### src/rtl/conv_ctrl_pkg.sv
// Shared widths and FSM state encodings for the convolution frame controller.
package conv_ctrl_pkg;

  localparam int unsigned WORD_W     = 64;
  localparam int unsigned FRAMECNT_W = 16;

  typedef enum logic [1:0] {
    IN_IDLE,
    IN_FEED,
    IN_FLUSH,
    IN_WAIT
  } in_state_t;

  typedef enum logic [1:0] {
    OUT_IDLE,
    OUT_SKIP,
    OUT_PASS,
    OUT_TAIL
  } out_state_t;

endpackage

### src/rtl/conv_ctrl_watchdog.sv
// Idle-cycle watchdog: counts busy cycles with no stream activity and raises a
// one-cycle expire strobe plus a sticky error flag on reaching the limit.
module conv_ctrl_watchdog #(
  parameter int unsigned TIMEOUT_CYCLES = 4096
) (
  input  logic clk,
  input  logic rst,
  input  logic busy_i,
  input  logic activity_i,
  output logic expire_c_o,
  output logic err_o
);

  localparam int unsigned IDLE_W = $clog2(TIMEOUT_CYCLES + 1);
  localparam logic [IDLE_W-1:0] IDLE_LAST = IDLE_W'(TIMEOUT_CYCLES - 1);

  logic [IDLE_W-1:0] idle_q, idle_d;
  logic              err_q, err_d;

  // Expire fires on the cycle that would make the idle run TIMEOUT_CYCLES long.
  always_comb begin
    idle_d     = idle_q;
    err_d      = err_q;
    expire_c_o = 1'b0;
    if (!busy_i || activity_i) begin
      idle_d = '0;
    end else if (idle_q == IDLE_LAST) begin
      idle_d     = '0;
      expire_c_o = 1'b1;
      err_d      = 1'b1;
    end else begin
      idle_d = idle_q + IDLE_W'(1);
    end
  end

  always_ff @(posedge clk or posedge rst) begin
    if (rst) begin
      idle_q <= '0;
      err_q  <= 1'b0;
    end else begin
      idle_q <= idle_d;
      err_q  <= err_d;
    end
  end

  assign err_o = err_q;

endmodule

### src/rtl/conv_frame_ctrl.sv
// Frame sequencer around the serializer/convolution/deserializer pipeline.
// Optional watchdog enabled by defining CONV_FRAME_CTRL_TIMEOUT_EN.
module conv_frame_ctrl
  import conv_ctrl_pkg::*;
#(
  parameter int unsigned FRAME_WORDS    = 1024,
  parameter int unsigned FLUSH_WORDS    = 4,
  parameter int unsigned DROP_WORDS     = 4,
  parameter int unsigned TIMEOUT_CYCLES = 4096
) (
  input  logic                  clk,
  input  logic                  rst,
  input  logic                  start,
  output logic                  busy,
  output logic                  done,
  output logic [FRAMECNT_W-1:0] frames_done,
  output logic                  err,
  input  logic [WORD_W-1:0]     s_data,
  input  logic                  s_valid,
  output logic                  s_ready,
  output logic [WORD_W-1:0]     p_data,
  output logic                  p_valid,
  input  logic                  p_ready,
  input  logic [WORD_W-1:0]     q_data,
  input  logic                  q_valid,
  output logic                  q_ready,
  output logic [WORD_W-1:0]     m_data,
  output logic                  m_valid,
  input  logic                  m_ready
);

  localparam int unsigned CNT_W      = $clog2(FRAME_WORDS + FLUSH_WORDS + 1);
  localparam int unsigned TAIL_WORDS = FLUSH_WORDS - DROP_WORDS;
  localparam logic [CNT_W-1:0] FRAME_LAST = CNT_W'(FRAME_WORDS - 1);
  localparam logic [CNT_W-1:0] FLUSH_LAST = CNT_W'(FLUSH_WORDS - 1);
  localparam logic [CNT_W-1:0] DROP_LAST  = CNT_W'(DROP_WORDS - 1);
  localparam logic [CNT_W-1:0] TAIL_LAST  = CNT_W'(TAIL_WORDS - 1);

  // Reject parameter sets the sequencing cannot honour.
  if (FRAME_WORDS < 1) begin : g_chk_frame
    $error("conv_frame_ctrl: FRAME_WORDS must be at least 1");
  end
  if (DROP_WORDS > FLUSH_WORDS) begin : g_chk_drop
    $error("conv_frame_ctrl: DROP_WORDS must not exceed FLUSH_WORDS");
  end
  if (TIMEOUT_CYCLES < 1) begin : g_chk_timeout
    $error("conv_frame_ctrl: TIMEOUT_CYCLES must be at least 1");
  end

  in_state_t              in_state_q, in_state_d;
  out_state_t             out_state_q, out_state_d;
  logic [CNT_W-1:0]       in_cnt_q, in_cnt_d;
  logic [CNT_W-1:0]       out_cnt_q, out_cnt_d;
  logic                   busy_q, busy_d;
  logic                   done_q, done_d;
  logic [FRAMECNT_W-1:0]  frames_q, frames_d;
  logic                   complete_c;
  logic                   abort_c;
  logic                   p_hs_c;
  logic                   q_hs_c;
  logic                   activity_c;

  // Handshakes derived from state and inputs only, keeping the watchdog loop-free.
  assign p_hs_c = ((in_state_q == IN_FEED) && s_valid && p_ready) ||
                  ((in_state_q == IN_FLUSH) && p_ready);
  assign q_hs_c = q_valid &&
                  ((out_state_q == OUT_SKIP) || (out_state_q == OUT_TAIL) ||
                   ((out_state_q == OUT_PASS) && m_ready));
  assign activity_c = p_hs_c || q_hs_c;

`ifdef CONV_FRAME_CTRL_TIMEOUT_EN
  conv_ctrl_watchdog #(
    .TIMEOUT_CYCLES(TIMEOUT_CYCLES)
  ) u_watchdog (
    .clk       (clk),
    .rst       (rst),
    .busy_i    (busy_q),
    .activity_i(activity_c),
    .expire_c_o(abort_c),
    .err_o     (err)
  );
`else
  assign abort_c = 1'b0;
  assign err     = 1'b0;
`endif

  // Zero-latency stream steering selected by the two FSM states.
  always_comb begin
    s_ready = 1'b0;
    p_valid = 1'b0;
    p_data  = '0;
    q_ready = 1'b0;
    m_valid = 1'b0;
    m_data  = '0;
    case (in_state_q)
      IN_FEED: begin
        p_data  = s_data;
        p_valid = s_valid;
        s_ready = p_ready;
      end
      IN_FLUSH: p_valid = 1'b1;
      default: ;
    endcase
    case (out_state_q)
      OUT_SKIP, OUT_TAIL: q_ready = 1'b1;
      OUT_PASS: begin
        m_data  = q_data;
        m_valid = q_valid;
        q_ready = m_ready;
      end
      default: ;
    endcase
  end

  // Next-state logic for both FSMs, frame completion and watchdog abort.
  always_comb begin
    in_state_d  = in_state_q;
    out_state_d = out_state_q;
    in_cnt_d    = in_cnt_q;
    out_cnt_d   = out_cnt_q;
    busy_d      = busy_q;
    done_d      = 1'b0;
    frames_d    = frames_q;
    complete_c  = 1'b0;

    case (in_state_q)
      IN_IDLE: begin
        if (start) begin
          in_state_d  = IN_FEED;
          in_cnt_d    = '0;
          out_cnt_d   = '0;
          busy_d      = 1'b1;
          out_state_d = (DROP_WORDS == 0) ? OUT_PASS : OUT_SKIP;
        end
      end
      IN_FEED: begin
        if (p_hs_c) begin
          if (in_cnt_q == FRAME_LAST) begin
            in_cnt_d   = '0;
            in_state_d = (FLUSH_WORDS == 0) ? IN_WAIT : IN_FLUSH;
          end else begin
            in_cnt_d = in_cnt_q + CNT_W'(1);
          end
        end
      end
      IN_FLUSH: begin
        if (p_hs_c) begin
          if (in_cnt_q == FLUSH_LAST) begin
            in_cnt_d   = '0;
            in_state_d = IN_WAIT;
          end else begin
            in_cnt_d = in_cnt_q + CNT_W'(1);
          end
        end
      end
      default: ;
    endcase

    case (out_state_q)
      OUT_SKIP: begin
        if (q_hs_c) begin
          if (out_cnt_q == DROP_LAST) begin
            out_cnt_d   = '0;
            out_state_d = OUT_PASS;
          end else begin
            out_cnt_d = out_cnt_q + CNT_W'(1);
          end
        end
      end
      OUT_PASS: begin
        if (q_hs_c) begin
          if (out_cnt_q == FRAME_LAST) begin
            out_cnt_d = '0;
            if (TAIL_WORDS == 0) begin
              complete_c = 1'b1;
            end else begin
              out_state_d = OUT_TAIL;
            end
          end else begin
            out_cnt_d = out_cnt_q + CNT_W'(1);
          end
        end
      end
      OUT_TAIL: begin
        if (q_hs_c) begin
          if (out_cnt_q == TAIL_LAST) begin
            complete_c = 1'b1;
          end else begin
            out_cnt_d = out_cnt_q + CNT_W'(1);
          end
        end
      end
      default: ;
    endcase

    // Completion and abort both return everything to idle; only completion counts.
    if (complete_c || abort_c) begin
      in_state_d  = IN_IDLE;
      out_state_d = OUT_IDLE;
      in_cnt_d    = '0;
      out_cnt_d   = '0;
      busy_d      = 1'b0;
    end
    if (complete_c && !abort_c) begin
      done_d   = 1'b1;
      frames_d = frames_q + FRAMECNT_W'(1);
    end
  end

  always_ff @(posedge clk or posedge rst) begin
    if (rst) begin
      in_state_q  <= IN_IDLE;
      out_state_q <= OUT_IDLE;
      in_cnt_q    <= '0;
      out_cnt_q   <= '0;
      busy_q      <= 1'b0;
      done_q      <= 1'b0;
      frames_q    <= '0;
    end else begin
      in_state_q  <= in_state_d;
      out_state_q <= out_state_d;
      in_cnt_q    <= in_cnt_d;
      out_cnt_q   <= out_cnt_d;
      busy_q      <= busy_d;
      done_q      <= done_d;
      frames_q    <= frames_d;
    end
  end

  assign busy        = busy_q;
  assign done        = done_q;
  assign frames_done = frames_q;

endmodule

### config.mk
export PLATFORM = ihp-sg13g2
export DESIGN_NAME = conv_frame_ctrl
export DESIGN_NICKNAME = d
export VERILOG_FILES = /design/src/rtl/conv_ctrl_pkg.sv /design/src/rtl/conv_ctrl_watchdog.sv /design/src/rtl/conv_frame_ctrl.sv
export SDC_FILE = /design/constraint.sdc
export NUM_CORES = 1
export LEC_CHECK = 0
export BUFFER_PORTS_ARGS = -buffer_cell sg13g2_buf_4
export CORE_ASPECT_RATIO = 1.75
export CORE_MARGIN = 25
export CORE_UTILIZATION = 37
export DETAILED_ROUTE_END_ITERATION = 10
export PLACE_DENSITY = 0.78
export REMOVE_ABC_BUFFERS = 1
export SETUP_SLACK_MARGIN = 0.5
export SYNTH_ARGS = -nofsm -noshare
export SYNTH_HDL_FRONTEND = slang
export SYNTH_SLANG_ARGS = --single-unit
### constraint.sdc
create_clock -name clk -period 1.3 [get_ports clk]
set_input_delay 0.13 -clock clk [delete_from_list [all_inputs] [get_ports clk]]
set_output_delay 0.13 -clock clk [all_outputs]
set_load 0.02 [all_outputs]
Word-level counts from Yosys, hierarchy flattened
Index checks and enable logic that the tools add are counted.
{"block": "totals", "reg_bits": 44, "out_inout_bits": 151, "word_cells": 86}
{"block": "classes", "addsub": 3, "eq_ne": 15, "mux": 45, "n_reduce_logical": 16}
{"operator": "11-bit 2-to-1 mux", "count": 15}
{"operator": "64-bit 2-to-1 mux", "count": 2}
{"operator": "11-bit case mux with 3 select lines", "count": 2}
{"operator": "2-bit 2-to-1 mux", "count": 12}
{"operator": "11-bit by 1-bit adder with 11-bit output (second input constant)", "count": 2}
{"operator": "11-bit by 10-bit == test with 1-bit output (second input constant)", "count": 2}
{"operator": "11-bit by 2-bit == test with 1-bit output (second input constant)", "count": 2}
{"operator": "16-bit by 1-bit adder with 16-bit output (second input constant)", "count": 1}
{"operator": "11-bit == test (second input constant)", "count": 1}
{"operator": "1-bit 2-to-1 mux", "count": 10}
{"operator": "3-bit != test (second input constant)", "count": 3}
{"operator": "2-bit == test (second input constant)", "count": 3}
{"operator": "3-bit by 2-bit != test with 1-bit output (second input constant)", "count": 2}
{"operator": "1-bit case mux with 2 select lines", "count": 3}
{"operator": "2-bit case mux with 3 select lines", "count": 1}
{"operator": "6-bit AND reduction", "count": 1}
{"operator": "1-bit logical AND", "count": 5}
{"operator": "2-bit by 1-bit == test with 1-bit output (second input constant)", "count": 2}
{"operator": "4-bit AND reduction", "count": 1}
{"operator": "2-bit nonzero test", "count": 2}
{"operator": "4-bit nonzero test", "count": 1}
{"operator": "1-bit logical OR", "count": 3}
{"operator": "2-bit logical NOT", "count": 1}
{"operator": "2-bit AND reduction", "count": 1}
{"operator": "2-bit OR reduction", "count": 1}

Longest topological paths before layout
Gate-level depths: netlist of the first run.
{"block": "depth", "depth_word": 8, "ltp_mapped": 7, "ltp_nobuf": 5}

Worst setup path before layout of the first run
No wires, ideal clock.
{"block": "synth_path", "kind": "register to register", "from": "register frames_q[0] (netlist: frames_done[0])", "to": "register frames_q[13] (netlist: frames_done[13])", "setup_ns": 0.125, "arrival_ns": 1.130, "setup_slack_ns": 0.045, "path_stages_with_launch": 7, "synth_period_minus_slack_ns": 1.255, "path_cell_list": "dfrbpq_1 -> and2_1 -> buf_1 -> nand4_1 -> nor4_2 -> nand4_1 -> xnor2_1"}
{"block": "synth_via", "elab_chain_cells": 1}
{"item": "start, declared", "line": "conv_frame_ctrl.sv:56", "rtl": "logic [FRAMECNT_W-1:0] frames_q, frames_d;"}
{"item": "start signal, assigned", "line": "conv_frame_ctrl.sv:226", "rtl": "frames_q <= frames_d;"}
{"item": "16-bit by 1-bit adder with 16-bit output", "line": "conv_frame_ctrl.sv:206", "rtl": "frames_d = frames_q + FRAMECNT_W'(1);"}
No other way between the ends.
A chain may end at the register's enable or synchronous reset.

Worst setup path after layout of the first run
{"block": "layout_path", "from": "register out_cnt_q[6]", "to": "register out_state_q[1]"}
{"block": "layout_via", "elab_chain_cells": 5, "word_cells_on_any_way": 12, "cone_classes": "eq/ne (3); mux (9)"}
{"item": "start, declared", "line": "conv_frame_ctrl.sv:53", "rtl": "logic [CNT_W-1:0] out_cnt_q, out_cnt_d;"}
{"item": "start signal, assigned", "line": "conv_frame_ctrl.sv:223", "rtl": "out_cnt_q <= out_cnt_d;"}
{"item": "11-bit == test, or another cell as far along", "line": "conv_frame_ctrl.sv:186", "rtl": "if (out_cnt_q == TAIL_LAST) begin"}
{"item": "1-bit 2-to-1 mux, or another cell as far along", "line": "conv_frame_ctrl.sv:186"}
{"item": "1-bit 2-to-1 mux, or another cell as far along", "line": "conv_frame_ctrl.sv:185", "rtl": "if (q_hs_c) begin"}
{"item": "1-bit case mux with 2 select lines or 2-bit 2-to-1 mux (tied branches)", "line": "conv_frame_ctrl.sv:159", "rtl": "case (out_state_q)"}
{"item": "2-bit 2-to-1 mux (*)", "line": "conv_frame_ctrl.sv:197", "rtl": "if (complete_c || abort_c) begin"}
{"item": "named net out_state_d[1]", "line": "conv_frame_ctrl.sv:51", "rtl": "out_state_t out_state_q, out_state_d;"}
{"item": "end signal, assigned", "line": "conv_frame_ctrl.sv:221", "rtl": "out_state_q <= out_state_d;"}
{"item": "end, declared", "line": "conv_frame_ctrl.sv:51"}
The timed path passes the listed nets; every way through them passes the cells marked *.

==> metrics.md, run 1 <==
| Metric | Value |
|---|---|
| Status | `completed` |
| Post-DP Area | `9850 um2` |
| Max-capacitance violation count | `0` |
| Pwr Total | `7.86 mW` |
| Die ar. | `29,800 um2` |
| ANT nets after route | `0` |
| Tmin final | `1.22 ns` |
| Layout Skew | `0.00307 ns` |
| Mean Syn Cell Area | `13.9 um2` |
| DRT Metal2 WL | `13,100 um` |
| Core area | `14,400 um2` |
| Initial antenna violation count | `0` |
| Overall routing resource usage | `11.7%` |
| Synth-to-Final Area Change | `132%` |
| Post-Syn Instances | `391` |
| Multi-input logic area | `3150 um2` |
| PortBufs | `284` |
| WL/cell | `36.6 um` |
| Global-route wire length before repair | `36,300 um` |
| Starting Density | `37.7%` |
| Max-fanout violation count | `0` |
| Slew headroom | `91.0%` |
| P per Cell Area | `624 nW/um2` |
| Core Rows | `42` |
| Die Ht | `210 um` |
| CP startpoint | `out_cnt_q[6]` |
| DRC viols | `0` |
| Critical-path maximum fanout | `7` |
| Fmax | `0.817 GHz` |
| Die X | `142 um` |
| Final worst path period share | `94.2%` |
| Routed Metal3 length | `13,900 um` |
| Setup Viol. Count Final | `0` |
| CTS root buf | `buf_8` |
| Commonest non-fill, non-tap cell in the layout | `buf_8` |
| Post-synth top area cell | `dfrbpq_1` |
| Worst-path cell chain | `nand3_1 -> buf_1 -> nor3_2 -> and4_2 -> or2_1 -> buf_8 -> o21ai_1` |
| Synthesized cell area | `5430 um2` |
| Unique masters post-synth | `30` |
| Metal4 wire length | `1340 um` |
| Finished layout cell area | `12,600 um2` |
| Worst path max stage delay | `0.25 ns` |
| Slew @ Worst Pin | `0.225 ns` |
| Share of layout cells above drive strength 1 | `51.7%` |
| FF+latch count, synth | `44` |
| Slowest cell on crit path | `and4_2` |
| CTS max path bufs | `2` |
| RD Place Congestion | `0.667` |
| RSZ-0062 raised after global routing | `yes` |
| Vias | `4,324` |
| Synth warn | `1` |
| Vias in the first global route | `4,090` |
| Initial DRC count | `322` |
| Final Max Slew Viols | `0` |
| Antenna diode count | `0` |
| Routed vias/inst | `5.56` |
| WS Path Type | `flop to flop` |
| CTS buffer count | `9` |
| Hold_buf cts | `0` |
| DP HPWL | `21,200 um` |
| Worst skew pair latency | `0.17 ns` |
| Overflow after GRT | `0` |
| Largest net degree at the start of global routing | `9` |
| Reg-to-reg startpoint | `out_cnt_q[6]` |
| Post-synthesis sequential area ratio | `39.7%` |
| Critical path capture point type | `flop` |
| Most frequent cells in the layout | `160 x buf_8, 159 x buf_4, 118 x and2_1` |
| Critical Path AT | `1.28 ns` |
| Tap cells | `0` |
| FF+latch area | `2170 um2` |
| Hold Crit Class | `input port to asynchronous set/reset pin` |
| Fin. Hold Viols | `0` |
| Htree depth | `3` |
| CTS tree | `built` |
| Setup crit start kind | `flop` |
| Number of clock sinks | `44` |
| Filler cell count | `405` |
| Area contributors post-synth | `dfrbpq_1 40%, and2_1 23%, nor2_1 4.3%, xnor2_1 3.7%, nand4_1 3.0%` |
| I/O pin cnt | `286` |
| Leak Pwr | `329 nW` |
| Clk pin slew, worst setup/hold paths | `0.03 ns` |
| Final nets | `910` |
| Post-synth top area share | `39.7%` |
| Worst EP required | `1.35 ns` |
| Total wire length | `28,400 um` |
| Max rail drop VDD | `8.64 mV` |
| Drt first pass iters | `5` |
[metal layers]
metal,GRT usage (%),share of wire [%],vias to the layer above
Metal3,19.7,49,193
Metal1,-,-,2085
Metal4,0.123,4.7,2
Metal5,0,0.011,-
Metal2,27.6,46,2044
[power breakdown]
part	internal [mW]	switching (mW)	total (mW)
Sequential	2.09	0.108	2.20
Combinational	2.93	1.86	4.79
Clock	0.518	0.349	0.867
Total	5.54	2.32	7.86
[synth_stat cells, drive strengths merged]
cell,number
buf,23
or2,2
o21ai,14
tielo,1
a21o,4
nor2b,4
nor4,7
nand2b,5
nor3,6
nand2,20
and4,6
nor2,33
inv,9
a221oi,1
nand3b,1
and3,2
and2,138
a21oi,14
dfrbpq,44
xor2,10
nand4,15
xnor2,14
or4,2
a22oi,1
nand3,15
[critical path: cells and delay by family, from the launching register on]
kind / cells / cell delay, ns
AND/OR/NAND/NOR: 4 / 0.63
AO/OA/AOI/OAI: 1 / 0.06
buffers and inverters: 2 / 0.21
flip-flops: 1 / 0.19
[worst paths after layout]
check	cells past startpoint	slack [ns]	endpoint
worst min-delay path	2	0.18	frames_done[15]
max in group asynchronous	4	0.70	out_state_q[1]
worst max-delay path	7	0.08	out_state_q[1]
worst min register to register	1	0.28	frames_done[15]
worst max register to register	7	0.08	out_state_q[1]
min in group clk	1	0.28	frames_done[15]
[logic make-up after synthesis]
family | count (synthesis) | synth area share (%)
and+or+nand+nor | 256 | 43.0
DFF | 44 | 39.7
AOI/OAI and AO/OA | 34 | 6.08
buffers and inverters | 32 | 4.61
xor gates and xnor gates | 24 | 6.42
other | 1 | 0.134
[repair_timing]
item                                    in CTS  in global routing
gates cloned                                 0                  0
setup buffers                               25                 23
pin swaps                                   94                 75
gates resized for setup                    161                120
endpoints found under the setup margin     176                177
[stage by stage]
step | util (%) | setup WS [ns] | hold WS (ns) | cells | setup TNS (ns)
final | 87.4 | 0.0755 | 0.181 | 777 | 0
after global routing | 87.4 | -0.00300 | 0.180 | 777 | -0.00416
after CTS | 80.1 | 0.0949 | 0.171 | 754 | 0
after detailed placement | 68.4 | 0.0423 | 0.280 | 716 | 0
after global placement | 68.4 | 0.0640 | 0.278 | 716 | 0
after floorplan | - | -0.450 | 0.255 | 368 | -55.94
[flip-flops by register name (all words and copies together), names as in the netlist]
| name | cells |
|---|---|
| out_cnt_q | 11 |
| in_state_q | 2 |
| out_state_q | 2 |
| frames_done | 16 |
| done | 1 |
| in_cnt_q | 11 |
| busy | 1 |
[layout make-up]
cell class | instances | area share (%)
inverter | 9 | 0.447
multi-input combinational | 314 | 25.0
tie | 1 | 0.0576
timing repair buffer | 396 | 55.4
clock inverter | 4 | 0.173
sequential | 44 | 17.2
clock buffer | 9 | 1.69
No activity file was read; power rests on OpenSTA's default activity.
==> inputs of run 2 (changes only) <==
--- a/config.mk
+++ b/config.mk
@@ -7,7 +7,6 @@
 export LEC_CHECK = 0
 export BUFFER_PORTS_ARGS = -buffer_cell sg13g2_buf_4
 export CORE_ASPECT_RATIO = 1.75
-export CORE_MARGIN = 25
 export CORE_UTILIZATION = 37
 export DETAILED_ROUTE_END_ITERATION = 10
 export PLACE_DENSITY = 0.78
==> metrics.md, run 2 (synthesis gave the netlist of run 1 again) <==
| Metric | Value |
|---|---|
| Status | `completed` |
| Critical-path maximum fanout | `5 (-2)` |
| Fin. Hold Viols | `0 (unchanged)` |
| Max rail drop VDD | `19.7 mV (+130%)` |
| Fmax | `0.805 GHz (-1.4%)` |
| Antenna diode count | `0 (unchanged)` |
| Worst skew pair latency | `0.17 ns (about the same)` |
| Tmin final | `1.24 ns (+0.0170 ns)` |
| I/O pin cnt | `286 (unchanged)` |
| WL/cell | `33.9 um (-7.3%)` |
| Hold Crit Class | `input port to flop` |
| CTS buffer count | `9 (unchanged)` |
| Hold_ws | `0.283 ns (+0.102 ns)` |
| Die X | `127 um (-11%)` |
| Finished layout cell area | `12,700 um2 (+1.1%)` |
| P per Cell Area | `620 nW/um2 (-0.60%)` |
| Metal4 wire length | `1570 um (+17%)` |
| Setup Viol. Count Final | `0 (unchanged)` |
| DP HPWL | `18,600 um (-12%)` |
| DRC viols | `0 (unchanged)` |
| Htree depth | `3 (unchanged)` |
| Global-route wire length before repair | `35,500 um (-2.2%)` |
| Critical path capture point type | `flop` |
| Filler cell count | `379 (-6.4%)` |
| Clk pin slew, worst setup/hold paths | `0.03 ns (about the same)` |
| Core Util, Final | `88.0% (+0.52 points)` |
| Share of layout cells above drive strength 1 | `57.6% (+5.8 points)` |
| Initial DRC count | `279 (-13%)` |
| Drt first pass iters | `4 (-1)` |
| Commonest non-fill, non-tap cell in the layout | `buf_8` |
| Core area | `14,500 um2 (+0.53%)` |
| Number of clock sinks | `44 (unchanged)` |
| ANT nets after route | `0 (unchanged)` |
| RD Place Congestion | `0.740 (+11%)` |
| Hold_buf cts | `0 (unchanged)` |
| Leak Pwr | `332 nW (+0.93%)` |
| Pre-CTS setup slack | `0.00175 ns (-0.0405 ns)` |
| CTS max path bufs | `2 (unchanged)` |
| Setup ws final | `0.0585 ns (-0.0170 ns)` |
| Die ar. | `24,700 um2 (-17%)` |
| Max-capacitance violation count | `0 (unchanged)` |
| Worst Hold Depth | `4` |
| Tap cells | `0 (unchanged)` |
| Initial antenna violation count | `0 (unchanged)` |
| Overflow after GRT | `0 (unchanged)` |
| Slew @ Worst Pin | `0.250 ns (+0.0243 ns)` |
| CTS root buf | `buf_8` |
| Critical Path AT | `1.29 ns (about the same)` |
| Total wire length | `26,500 um (-6.9%)` |
| Routed Metal3 length | `12,000 um (-14%)` |
| WS Path Type | `flop to flop` |
| RSZ-0062 raised after global routing | `yes` |
| Largest register FFs | `16 (unchanged)` |
| Vias | `4,424 (+2.3%)` |
| CTS tree | `built` |
| Core Rows | `42 (unchanged)` |
| Setup crit start kind | `flop` |
| R2R Setup Slk | `0.06 ns (-0.02 ns)` |
| Routed vias/inst | `5.67 (+1.9%)` |
| Slew headroom | `90.0% (-0.97 points)` |
| Die Ht | `195 um (-7.1%)` |
| Worst EP required | `1.35 ns (about the same)` |
| Max-fanout violation count | `0 (unchanged)` |
| Synth-to-Final Area Change | `135%` |
| DRT Metal2 WL | `12,900 um (-2.2%)` |
| R2R depth | `8 (+1)` |
| Layout Skew | `0.00599 ns (+0.00291 ns)` |
| Pwr Total | `7.90 mW (+0.52%)` |
| Overall routing resource usage | `13.6% (+1.9 points)` |
| Vias in the first global route | `4,182 (+2.2%)` |
| Largest net degree at the start of global routing | `9 (unchanged)` |
| Final nets | `913 (+0.33%)` |
| Most frequent cells in the layout | `165 x buf_8, 154 x buf_4, 95 x and2_1` |
| Post-DP Area | `9810 um2 (-0.41%)` |
| Starting Density | `37.5% (-0.20 points)` |
| PortBufs | `284 (unchanged)` |
| Final Max Slew Viols | `0 (unchanged)` |
| Final worst path period share | `95.5% (+1.3 points)` |
==> run 2: cell type report <==
cell class              instances  area [um2]  area share [%]
clock buffers                   9         212            1.67
clock inverters                 4        21.8           0.171
inverters                       9        56.2           0.442
flip-flops and latches         44        2160            17.0
repair buffers                399        6990            54.9
multi-input cells             314        3290            25.8
tie cells                       1        7.26          0.0570
==> run 2: routing by layer <==
metal	track usage (%)	share of wire [%]
Metal2	34.3	49
Metal3	20.5	45
Metal4	0.930	5.9
Metal5	0	0.019
==> run 2: final timing paths <==
check / start / endpoint
worst max-delay path: out_cnt_q[1] / frames_done[8]
worst min-delay path: p_ready / in_cnt_q[10]
worst max register to register: out_cnt_q[1] / frames_done[8]
worst min register to register: frames_done[15] / frames_done[15]
max in group asynchronous: rst / in_cnt_q[6]
min in group asynchronous: rst / frames_done[9]
==> run 2: report_power, final <==
part           switching, mW  internal (mW)
combinational           1.89           2.94
clock                  0.345          0.518
sequential             0.119           2.09
total                   2.35           5.55
==> run 2: stage by stage <==
step / setup TNS [ns] / instances
finish: 0 / 780
global route: 0 / 780
CTS: 0 / 767
detailed placement: 0 / 708
global placement: 0 / 708
floorplan: -55.94 / 368
==> run 2: worst max-delay path, stage by stage (launching register included) <==
cell,delay (ns)
dfrbpq_1,0.19
nand4_1,0.17
buf_2,0.14
or2_1,0.15
nor4_2,0.11
buf_2,0.14
buf_2,0.09
nand2_2,0.05
xnor2_1,0.09
==> run 2: timing repair <==
action,4_1_cts,5_1_grt
pin swaps,151,34
setup buffers,46,13
gates resized for setup,229,92
setup endpoints to repair,176,176
hold endpoints to repair,0,0
==> inputs of run 3 (changes only) <==
--- a/config.mk
+++ b/config.mk
@@ -5,11 +5,12 @@
 export SDC_FILE = /design/constraint.sdc
 export NUM_CORES = 1
 export LEC_CHECK = 0
+export ABC_AREA = 1
 export BUFFER_PORTS_ARGS = -buffer_cell sg13g2_buf_4
 export CORE_ASPECT_RATIO = 1.75
-export CORE_UTILIZATION = 37
+export CORE_UTILIZATION = 38
 export DETAILED_ROUTE_END_ITERATION = 10
-export PLACE_DENSITY = 0.78
+export PLACE_DENSITY = 0.8
 export REMOVE_ABC_BUFFERS = 1
 export SETUP_SLACK_MARGIN = 0.5
 export SYNTH_ARGS = -nofsm -noshare
==> metrics.md, run 3 <==
| Metric | Value |
|---|---|
| Halt Stage | `global routing (5_1_grt)` |
| Largest net degree at the start of global routing | `9` |
| Starting Density | `39.0% (+1.5 points)` |
| PortBufs | `284 (unchanged)` |
| Die Ht | `193 um (-0.94%)` |
| Worst endpoint type | `sequential cell input` |
| Count leader, synth | `nor2b_1` |
| Synth warn | `1 (unchanged)` |
| DP HPWL | `20,400 um (+9.9%)` |
| Post-synth top cells | `131 x nor2b_1, 44 x dfrbpq_1, 44 x nand2_1` |
| Main flop type after synthesis | `dfrbpq_1` |
| Area contributors post-synth | `dfrbpq_1 40%, nor2b_1 22%, nand2_1 5.9%, nor2_1 4.3%, inv_1 4.1%` |
| Post-synth top area cell | `dfrbpq_1` |
| Run Error | `[ERROR DPL-0038] Utilization greater than 100%, impossible to legalize` |
| Synthesized cell area | `5450 um2 (+0.37%)` |
| Core Rows | `41 (-2.4%)` |
| Post-synth top area share | `39.6% (-0.14 points)` |
| Htree depth | `3 (unchanged)` |
| FF+latch count, synth | `44 (unchanged)` |
| Hold_buf cts | `0 (unchanged)` |
| Post-synthesis sequential area ratio | `39.6% (-0.14 points)` |
| CTS root buf | `buf_8` |
| Mean Syn Cell Area | `13.0 um2 (-6.3%)` |
| RD Place Congestion | `0.715 (-3.4%)` |
| Die X | `126 um (-0.83%)` |
| Number of clock sinks | `44 (unchanged)` |
| Pre-CTS setup slack | `-0.0103 ns (-0.0121 ns)` |
| Critical endpoint after global-route timing repair | `frames_done[14]$_DFFE_PP0P_/D` |
| CTS max path bufs | `2 (unchanged)` |
| CTS buffer count | `9 (unchanged)` |
| I/O pin cnt | `286 (unchanged)` |
| Status | `did not finish` |
| Post-Syn Instances | `419 (+7.2%)` |
| Unique masters post-synth | `30 (unchanged)` |
[run 3: cell types whose count changed after synthesis, moves of 9 or more]
| cell | delta |
|---|---|
| and2_1 | -137 |
| inv_1 | +32 |
| nand2_1 | +24 |
| nor2b_1 | +127 |
| nor3_1 | +9 |
[run 3: cells by family after synthesis]
logic type / synth area share (%)
AND/OR/NAND/NOR: 42.2
buffers and inverters: 7.86
flip-flops: 39.6
AO/OA/AOI/OAI: 6.52
XOR/XNOR: 3.73
other: 0.133
[run 3: what timing repair did]
action	CTS
gates cloned	0
setup endpoints to repair	175
resized for setup	360
pin swaps	28
setup buffers	62
[run 3: per-stage QoR]
stage                     utilization, %  hold WS (ns)  cells  instance area, um2  TNS (ns)
after CTS                           94.2         0.295    832               13200         0
after global placement              71.5         0.284    756                9990         0
after floorplan                        -         0.278    401                5280    -0.294
after detailed placement            71.5         0.287    757               10000   -0.0136
==> inputs of run 4 (changes only) <==
--- a/config.mk
+++ b/config.mk
@@ -7,12 +7,10 @@
 export LEC_CHECK = 0
 export ABC_AREA = 1
 export BUFFER_PORTS_ARGS = -buffer_cell sg13g2_buf_4
-export CORE_ASPECT_RATIO = 1.75
-export CORE_UTILIZATION = 38
+export CORE_UTILIZATION = 29
 export DETAILED_ROUTE_END_ITERATION = 10
-export PLACE_DENSITY = 0.8
+export PLACE_DENSITY_LB_ADDON = 0.15
 export REMOVE_ABC_BUFFERS = 1
-export SETUP_SLACK_MARGIN = 0.5
 export SYNTH_ARGS = -nofsm -noshare
 export SYNTH_HDL_FRONTEND = slang
 export SYNTH_SLANG_ARGS = --single-unit
==> constraint.sdc (replaced) <==
create_clock -name clk -period 1.7 [get_ports clk]
set_input_delay 0.17 -clock clk [delete_from_list [all_inputs] [get_ports clk]]
set_output_delay 0.17 -clock clk [all_outputs]
set_load 0.02 [all_outputs]
==> metrics.md, run 4 <==
| Metric | Value |
|---|---|
| Status | `completed` |
| CTS max path bufs | `2 (unchanged)` |
| Core area | `18,100 um2` |
| Pint | `2.75 mW` |
| CTS buffer count | `9 (unchanged)` |
| Max rail drop VDD | `5.80 mV` |
| Clk pin slew, worst setup/hold paths | `0.04 ns` |
| Htree depth | `3 (unchanged)` |
| Hold_buf cts | `0 (unchanged)` |
| Worst EP required | `1.80 ns` |
| Hold Crit Class | `input port to flop` |
| Area contributors post-synth | `dfrbpq_1 40%, nor2b_1 22%, nand2_1 5.9%, nor2_1 4.3%, inv_1 4.1%` |
| Overflow after GRT | `0` |
| Drt first pass iters | `4` |
| Hold Crit Endpoint | `out_cnt_q[0]` |
| Initial DRC count | `106` |
| Max-fanout violation count | `0` |
| Critical Path AT | `1.58 ns` |
| Fin. Hold Viols | `0` |
| Antenna diode count | `0` |
| Vias in the first global route | `4,110` |
| Slew @ Worst Pin | `0.412 ns` |
| Setup_tns | `0 ns` |
| Critical-path maximum fanout | `8` |
| Largest register FFs | `16` |
| Unique masters post-synth | `30 (unchanged)` |
| Tmin final | `1.49 ns` |
| DP HPWL | `20,200 um (-0.94%)` |
| P per Cell Area | `427 nW/um2` |
| Share of layout cells above drive strength 1 | `43.3%` |
| Switching Share | `34.3%` |
| Critical path capture point type | `flop` |
| Commonest non-fill, non-tap cell in the layout | `buf_4` |
| Uppermost routed layer | `Metal4` |
| Routed vias/inst | `5.10` |
| Pre-CTS setup slack | `0.235 ns (+0.245 ns)` |
| Post-synth top area share | `39.6% (unchanged)` |
| Post-Syn Instances | `419 (unchanged)` |
| Starting Density | `30.1% (-8.9 points)` |
| Post-cts resize count | `0 (-100%)` |
| Mean Syn Cell Area | `13.0 um2 (unchanged)` |
| RD Place Congestion | `0.747 (+4.5%)` |
| Hold Startpoint | `q_valid` |
| Global-route wire length before repair | `31,800 um` |
| Die X | `172 um (+37%)` |
| Largest net degree at the start of global routing | `9` |
| Final worst path period share | `87.4%` |
| Setup crit start kind | `flop` |
| Routed Metal3 length | `12,300 um` |
| NetSw | `1.44 mW` |
| Slew headroom | `83.6%` |
| Synth warn | `1 (unchanged)` |
| Leak Pwr | `618 nW` |
| Fmax | `0.673 GHz` |
| R2R Setup Slk | `0.21 ns` |
| Initial antenna violation count | `0` |
| Layout Skew | `0.00526 ns` |
| Total wire length | `22,200 um` |
| Synth-to-Final Area Change | `80.0%` |
| Count leader, synth | `nor2b_1` |
| Main flop type after synthesis | `dfrbpq_1` |
| Most frequent cells in the layout | `293 x buf_4, 131 x nor2b_1, 45 x inv_1` |
| I/O pin cnt | `286 (unchanged)` |
| CTS root buf | `buf_4` |
| WS Path Type | `flop to flop` |
| Hold_ws | `0.188 ns` |
| Post-synth top area cell | `dfrbpq_1` |
| WL/cell | `30.4 um` |
| Post-synthesis sequential area ratio | `39.6% (unchanged)` |
| Synthesized cell area | `5450 um2 (unchanged)` |
| Setup ws final | `0.214 ns` |
| PortBufs | `284 (unchanged)` |
| Post-CTS Setup Inserts | `0 (-100%)` |
| Number of clock sinks | `44 (unchanged)` |
| Reg-to-reg endpoint | `in_state_q[1]` |
| Reg power frac | `40.2%` |
| Final Max Slew Viols | `0` |
| DRT Metal2 WL | `9600 um` |
| Overall routing resource usage | `10.0%` |
| CTS tree | `built` |
| DRC viols | `0` |
| Tap cells | `0` |
| Worst Hold Depth | `3` |
| RSZ-0062 raised after global routing | `no` |
| Die ar. | `29,600 um2` |
| FF+latch count, synth | `44 (unchanged)` |
| ANT nets after route | `0` |
| Die Ht | `172 um (-11%)` |
| Vias | `3,731` |
| R2R depth | `9` |
| Worst skew pair latency | `0.23 ns` |
| Core Rows | `35 (-15%)` |
| Post-synth top cells | `131 x nor2b_1, 44 x dfrbpq_1, 44 x nand2_1` |
| Setup Viol. Count Final | `0` |
| Max-capacitance violation count | `0` |
| Proportion of power drawn by combinational gates | `49.4%` |
| Final nets | `865` |
| Reg-to-reg startpoint | `out_state_q[0]` |
| Metal4 wire length | `280 um` |
| Power share of the clock group | `10.3%` |
| CP startpoint | `out_state_q[0]` |
run 4: cell counts after synthesis:
Identical to the previous run, type by type.
run 4: worst max path at each step:
stage	end	slack, ns	depth (start not counted)
3_5_place_dp	in_state_q[1]	0.24	9
2_1_floorplan	in_state_q[0]	0.30	8
5_1_grt	m_data[36]	0.04	7
4_1_cts	m_data[36]	0.16	7
6_report	in_state_q[1]	0.21	9
3_3_place_gp	in_state_q[1]	0.29	9
run 4: layout make-up:
type | count | area [um2]
clock buffers | 9 | 131
clock inverters | 4 | 21.8
fillers | 995 | 8290
inverters | 45 | 263
multi-input cells | 311 | 2860
flip-flops and latches | 44 | 2160
tie cells | 1 | 7.26
repair buffers | 318 | 4370
run 4: cell families after synthesis:
logic type | Yosys count | share of synthesized area [%]
AND/OR/NAND/NOR | 261 | 42.2
buffers and inverters | 63 | 7.86
flip-flops | 44 | 39.6
AO/OA/AOI/OAI | 36 | 6.52
XOR/XNOR | 14 | 3.73
other | 1 | 0.133
run 4: worst max-delay path: stages (launching register included):
cell and delay (ns):
dfrbpq_1 0.25, a21o_2 0.17, nand2_2 0.09, nor3_2 0.05, nand2_2 0.05, nand3_1 0.34, buf_1 0.17, o21ai_1 0.10
nand2_1 0.09, o21ai_1 0.05
run 4: power by group through the flow:
stage	clock network [mW]	registers, mW	logic [mW]
2_1_floorplan	0	1.67	1.00
3_3_place_gp	0	1.70	2.07
3_5_place_dp	0	1.70	2.07
4_1_cts	0.445	1.68	2.08
5_1_grt	0.485	1.70	2.23
6_report	0.432	1.68	2.07
run 4: per-stage QoR:
stage	total power [mW]	util [%]	cell area (um2)	std cells
4_1_cts	4.20	54.2	9810	732
3_3_place_gp	3.76	53.3	9650	719
2_1_floorplan	2.68	-	5280	401
5_1_grt	4.42	54.2	9810	732
3_5_place_dp	3.77	53.3	9650	719
6_report	4.19	54.2	9810	732
run 4: per-layer routing:
layer   GRT usage (%)  vias to the layer above
Metal3           20.0                       62
Metal5              0                        -
Metal1              -                     1961
Metal2           19.9                     1708
Metal4          0.123                        0
